$ cat src/rtl/serial_collect5_pkg.sv
// Shared constants for the serial collector and the downstream 5-bit OR stage.
package serial_collect5_pkg;

    localparam int W_DEFAULT = 5;
    localparam int CNT_W     = $clog2(W_DEFAULT);

endpackage

$ cat src/rtl/serial_collect5_hold_reg.sv
// One-entry valid/ready holding register: a load fills it; a downstream take empties it unless reloaded.
module serial_collect5_hold_reg #(
    parameter int W = 5
) (
    input  logic         clk,
    input  logic         rst_n,
    input  logic         i_load,
    input  logic [W-1:0] i_data,
    input  logic         i_ready,
    output logic [W-1:0] o_data,
    output logic         o_valid
);

    logic [W-1:0] r_data;
    logic         r_valid;

    // NOTE: the data register is reset too, so a discarded word reads back as zero rather than stale bits.
    always_ff @(posedge clk or negedge rst_n) begin
        if (!rst_n) begin
            r_data  <= '0;
            r_valid <= 1'b0;
        end else if (i_load) begin
            r_data  <= i_data;
            r_valid <= 1'b1;
        end else if (r_valid && i_ready) begin
            r_valid <= 1'b0;
        end
    end

    assign o_data  = r_data;
    assign o_valid = r_valid;

endmodule

$ cat src/rtl/serial_collect5.sv
// Serial-to-parallel collector: packs W accepted bits into a word and offers it over valid/ready.
module serial_collect5
    import serial_collect5_pkg::*;
#(
    parameter int W         = W_DEFAULT,
    parameter bit MSB_FIRST = 1'b1,
    localparam int CW       = $clog2(W)
) (
    input  logic          clk,
    input  logic          rst_n,
    input  logic          sin_bit,
    input  logic          sin_valid,
    output logic          sin_ready,
    output logic [W-1:0]  data_out,
    output logic          out_valid,
    input  logic          out_ready,
    output logic [CW-1:0] bit_cnt
);

    localparam logic [CW-1:0] LAST = CW'(W - 1);

    logic [W-1:0]  r_shreg;
    logic [CW-1:0] r_bit_cnt;
    logic [W-1:0]  w_word;
    logic          w_last;
    logic          w_acc_in;
    logic          w_complete;

    assign w_last     = (r_bit_cnt == LAST);
    // Stall only when this bit would finish a word while the output register is full and not draining.
    assign sin_ready  = ~(w_last & out_valid & ~out_ready);
    assign w_acc_in   = sin_valid & sin_ready;
    assign w_complete = w_acc_in & w_last;

    // NOTE: every variable gets a default at the top of always_comb so no latch is inferred.
    always_comb begin
        w_word = r_shreg;
        if (MSB_FIRST) begin
            w_word = {r_shreg[W-2:0], sin_bit};
        end else begin
            w_word[W-1] = sin_bit;
        end
    end

    // NOTE: sequential state uses non-blocking assignments so every register samples pre-edge values.
    always_ff @(posedge clk or negedge rst_n) begin
        if (!rst_n) begin
            r_shreg <= '0;
        end else if (w_acc_in) begin
            if (w_last) begin
                r_shreg <= '0;
            end else if (MSB_FIRST) begin
                r_shreg <= {r_shreg[W-2:0], sin_bit};
            end else begin
                r_shreg[r_bit_cnt] <= sin_bit;
            end
        end
    end

    always_ff @(posedge clk or negedge rst_n) begin
        if (!rst_n) begin
            r_bit_cnt <= '0;
        end else if (w_acc_in) begin
            r_bit_cnt <= w_last ? '0 : r_bit_cnt + 1'b1;
        end
    end

    serial_collect5_hold_reg #(
        .W (W)
    ) u_hold (
        .clk     (clk),
        .rst_n   (rst_n),
        .i_load  (w_complete),
        .i_data  (w_word),
        .i_ready (out_ready),
        .o_data  (data_out),
        .o_valid (out_valid)
    );

    assign bit_cnt = r_bit_cnt;

endmodule

$ cat config.mk
export PLATFORM = ihp-sg13g2
export DESIGN_NAME = serial_collect5
export DESIGN_NICKNAME = d
export VERILOG_FILES = /design/src/rtl/serial_collect5_pkg.sv /design/src/rtl/serial_collect5_hold_reg.sv /design/src/rtl/serial_collect5.sv
export SDC_FILE = /design/constraint.sdc
export NUM_CORES = 1
export LEC_CHECK = 0
export BUFFER_PORTS_ARGS = -buffer_cell sg13g2_buf_2
export CAP_MARGIN = 20
export CORE_AREA = 24 24 87 90
export CTS_CLUSTER_SIZE = 6
export DETAILED_ROUTE_END_ITERATION = 7
export DIE_AREA = 0 0 111 114
export GPL_TIMING_DRIVEN = 0
export PLACE_DENSITY = 0.48
export SLEW_MARGIN = 0
export SYNTH_ARGS = -nofsm -noshare
export SYNTH_HDL_FRONTEND = slang
export SYNTH_SLANG_ARGS = --single-unit
export TNS_END_PERCENT = 5
$ cat constraint.sdc
create_clock -name clk -period 1.7 [get_ports clk]
set_input_delay 0.255 -clock clk [delete_from_list [all_inputs] [get_ports clk]]
set_output_delay 0.255 -clock clk [all_outputs]
set_load 0.03 [all_outputs]
# Yosys cells after proc, flatten, opt, wreduce, memory -nomap -nowiden
# Cells that the tools add are included.
# totals
in_bits,5
ff_bits,13
output_inout_bits,10
wordCells,18
# op_classes
n_eq_ne,1
n_addsub,1
n_bitwise,6
reduce_logical,2
n_mux,4
# op_table
operator,n
bitwise AND 1 bit,4
two-way mux 4 bit,1
adder 3 x 1 -> 3 bit (second input constant),1
equality test 3 bit (second input constant),1
two-way mux 3 bit,1
two-way mux 1 bit,2
NOT 1 bit,2
nonzero test 2 bit,1
logical AND 1 bit,1

# Depth between registers and ports, before layout
# depth
depth_word,7
depth_mapped,5
depth_no_buf,3

# By module
# A second synthesis with hierarchy kept.
# unflattened
cells_unflattened,58
hier_area_um2,1099.5
# by_module_without_submodules
mod,cells_each,seq_area_each_um2,instances,area_each_um2
serial_collect5,45,342.9,1,696.7
serial_collect5_hold_reg,13,293.9,1,402.8

# Worst setup path before layout
# OpenSTA, ideal clock, no wires.
# synth_path
kind,register to output
from,"reg u_hold.r_valid, in the netlist u_hold.o_valid"
to,out sin_ready
arrival_ns,0.763
slack_ns,0.682
required_ns,1.445
path_buffers,0
path_stages_with_launch,3
cell_sequence,dfrbpq_1 -> nor2b_1 -> nand3_1
# synth_between
elab_chain_len,3
# synth_rtl
element,line_no,rtl
start: declaration,serial_collect5_hold_reg.sv:15,logic r_valid;
start signal: assignment,serial_collect5_hold_reg.sv:21,r_valid <= 1'b0;
start signal: assignment,serial_collect5_hold_reg.sv:24,r_valid <= 1'b1;
start signal: assignment,serial_collect5_hold_reg.sv:26,r_valid <= 1'b0;
bitwise AND 1 bit (2 in series),serial_collect5.sv:31,assign sin_ready = ~(w_last & out_valid & ~out_ready);
NOT 1 bit,serial_collect5.sv:31,
end: declaration,serial_collect5.sv:13,"output logic sin_ready,"
# Every way passes these cells.

# Final worst setup path
# layout_path
from,"reg r_bit_cnt[1], in the netlist bit_cnt[1]"
to,out sin_ready
# layout_between
elab_chain_len,4
# layout_rtl
element,line_no,rtl
start: declaration,serial_collect5.sv:23,logic [CW-1:0] r_bit_cnt;
start signal: assignment,serial_collect5.sv:64,r_bit_cnt <= w_last ? '0 : r_bit_cnt + 1'b1;
equality test 3 bit,serial_collect5.sv:29,assign w_last = (r_bit_cnt == LAST);
bitwise AND 1 bit (2 in series),serial_collect5.sv:31,
NOT 1 bit,serial_collect5.sv:31,
# Every way passes these cells.

==> impl_metrics.tcl <==
set metrics [dict create \
    nWellTaps 0 \
    critPathBufInv 3 \
    grt_first_pass_wirelength_mm 3.48 \
    crit_required_ns 1.44 \
    cp_num_cells 5 \
    mostFrequentLayoutCells "buf_2, dfrbpq_1, nand2b_1" \
    numPortBuffers 14 \
    synth_cells 61 \
    drtAntennaViolNets 0 \
    status "complete, no violations" \
    area_delta_synth_final_pct 16.7 \
    syn-num-nets 66 \
    place_congestion 0.478 \
    drcViolationCount 0 \
    place_inst 80 \
    clock_latency_ns 0.18 \
    crit_family "buffers and inverters" \
    fin_cells 84 \
    tritoncts "done" \
    layout_worst_path_cycle_share_pct 76.9 \
    dieArea_mm2 0.0127 \
    slew_headroom_pct 89.7 \
    yosysUniqueCellTypes 16 \
    startpoint "bit_cnt[1]" \
    rows 16 \
    numCtsBuffers 3 \
    worstMarginPinSlew_ns 0.258 \
    rrSetupSlack_ns 0.55 \
    dp_hpwl_mm 1.70 \
    clock_skew_ns 0.00667 \
    cts_buffer_depth 2 \
    fin_util_pct 36.0 \
    p_leak_nw 158 \
    die_y_um 114 \
    p_total_mw 1.05 \
    synth.area.top_cells "dfrbpq_1, mux2_1, nand2b_1" \
    routedWlPerCell_um 26.0 \
    path_cells "buf_16, buf_1, nor2_2, nand3_1, buf_2" \
    cp.arrival_ns 1.05 \
    nets 90 \
    dpl_worst_slack_ns 0.586 \
    regToRegEndpoint "u_hold.o_data[4]" \
    ctsHoldBuffers 0 \
    powerDensity_mw_per_mm2 769 \
    vias 490 \
    crit_type "reg2out" \
    place_area_mm2 0.00134 \
    fin_setup_tns_ns 0 \
    drive_gt1_share_pct 25.0 \
    start_util_pct 30.9 \
    hold_violations 0 \
    clk_pin_slew_ns 0.08 \
    postCtsSetupRepairBufs 0 \
    yosys_warnings 1 \
    drtPass1Iterations 4 \
    fin_hold_ws_ns 0.271 \
    antenna-diode-count 0 \
    report.final.slew_viol_count 0 \
    seq_area_frac_synth_pct 54.3 \
    clkSinkCount 13 \
    cts_htree_levels 1 \
    drt_iter0_markers 16 \
    num_io_pins 15 \
    grt_pass1_vias 518 \
    ir_drop_uv 2750 \
    grt_max_degree 9 \
    coreArea_mm2 0.00380 \
    dieWidth_um 111 \
    cpPeakStageDelay_ns 0.23 \
    fmax_mhz 765 \
    fin_area_mm2 0.00137 \
    rr_worst_depth 6 \
    setup_ws_ns 0.393 \
    cp_max_fo 8 \
    fin_crit_ns 1.31 \
    final_common_cell "buf_2" \
    syn_avg_cell_area_um2 19.2 \
    cap_violations 0 \
    drv_fanout 0 \
    cts-root-buf "buf_2" \
    rsz0062_at_grt "false" \
    setup_violations 0 \
    cp-start-kind "register" \
    vias_per_cell 5.83 \
    drt_wl_total_mm 2.18 \
    cp-endpoint "sin_ready" \
    antenna_found_initial 0 \
    syn_area_mm2 0.00117 \
    cts_resized 0 \
    r2r-start "bit_cnt[1]" \
    grt-ovfl-total 0 \
    ys_ff_latch 13 \
    critPathSlowestCell "dfrbpq_1" \
    crit_path_end_kind "output pin" \
    synth_top_area_share_pct 54.3 \
    grtUsageTotal_pct 2.64 \
    yosysTopAreaCell "dfrbpq_1" \
    hp-class "in2reg" \
]
[per-layer routing]
| layer | vias to the layer above | global-route usage (%) | wire length [µm] |
|---|---|---|---|
| Metal1 | 268 | - | - |
| Metal2 | 217 | 7.44 | 1290 |
| Metal3 | 5 | 3.64 | 857 |
| Metal4 | 0 | 0 | 32 |
| Metal5 | - | 0 | 0 |
[cells by family (layout without fill, tap and decap cells)]
kind of cell,count (synthesis),after routing,share of synthesized area [%]
AO/OA/AOI/OAI,9,9,6.96
XOR/XNOR,1,1,1.24
buffers and inverters,5,28,7.42
flip-flops,13,13,54.3
multiplexers,5,5,7.73
AND/OR/NAND/NOR,28,28,22.4
[synth_stat cells, drive strengths merged]
master and instances:
a21oi 2, and2 4, buf 4, dfrbpq 13
inv 1, mux2 5, nand2 2, nand2b 8
nand3 5, nand4 6, nor2 1, nor2b 2
o21ai 7, xnor2 1
[registers in the layout (all words and copies together) (netlist names)]
| name | cells |
|---|---|
| u_hold.o_valid | 1 |
| bit_cnt | 3 |
| r_shreg | 4 |
| u_hold.o_data | 5 |
[worst register-to-register path, stage delays in order, from the launching register on]
cell,delay [ns]
dfrbpq_1,0.23
buf_16,0.09
buf_1,0.15
nor2_2,0.16
nand4_1,0.15
buf_4,0.13
mux2_1,0.13
[report_power, final]
part           switching, mW  internal [mW]
registers             0.0467          0.550
clock network         0.0636         0.0373
logic                  0.189          0.167
total                  0.300          0.754
[area by class of cell]
class	count	area (µm²)
multi-input cells	43	450
clock inverters	1	5.44
clock buffers	3	27.2
plain buffers	4	81.6
inverters	1	5.44
flip-flops and latches	13	637
fillers	251	2430
repair buffers	19	163
[worst min-delay path by stage]
stage,start,endpoint,slack [ns],cells after the start
2_1_floorplan,r_shreg[3],r_shreg[3],0.30,2
3_3_place_gp,u_hold.o_data[2],u_hold.o_data[2],0.31,1
5_1_grt,sin_bit,u_hold.o_data[0],0.26,2
3_5_place_dp,u_hold.o_data[3],u_hold.o_data[3],0.31,1
4_1_cts,sin_bit,u_hold.o_data[0],0.27,2
6_report,sin_bit,u_hold.o_data[0],0.27,2
(Power assumes the default switching activity.)
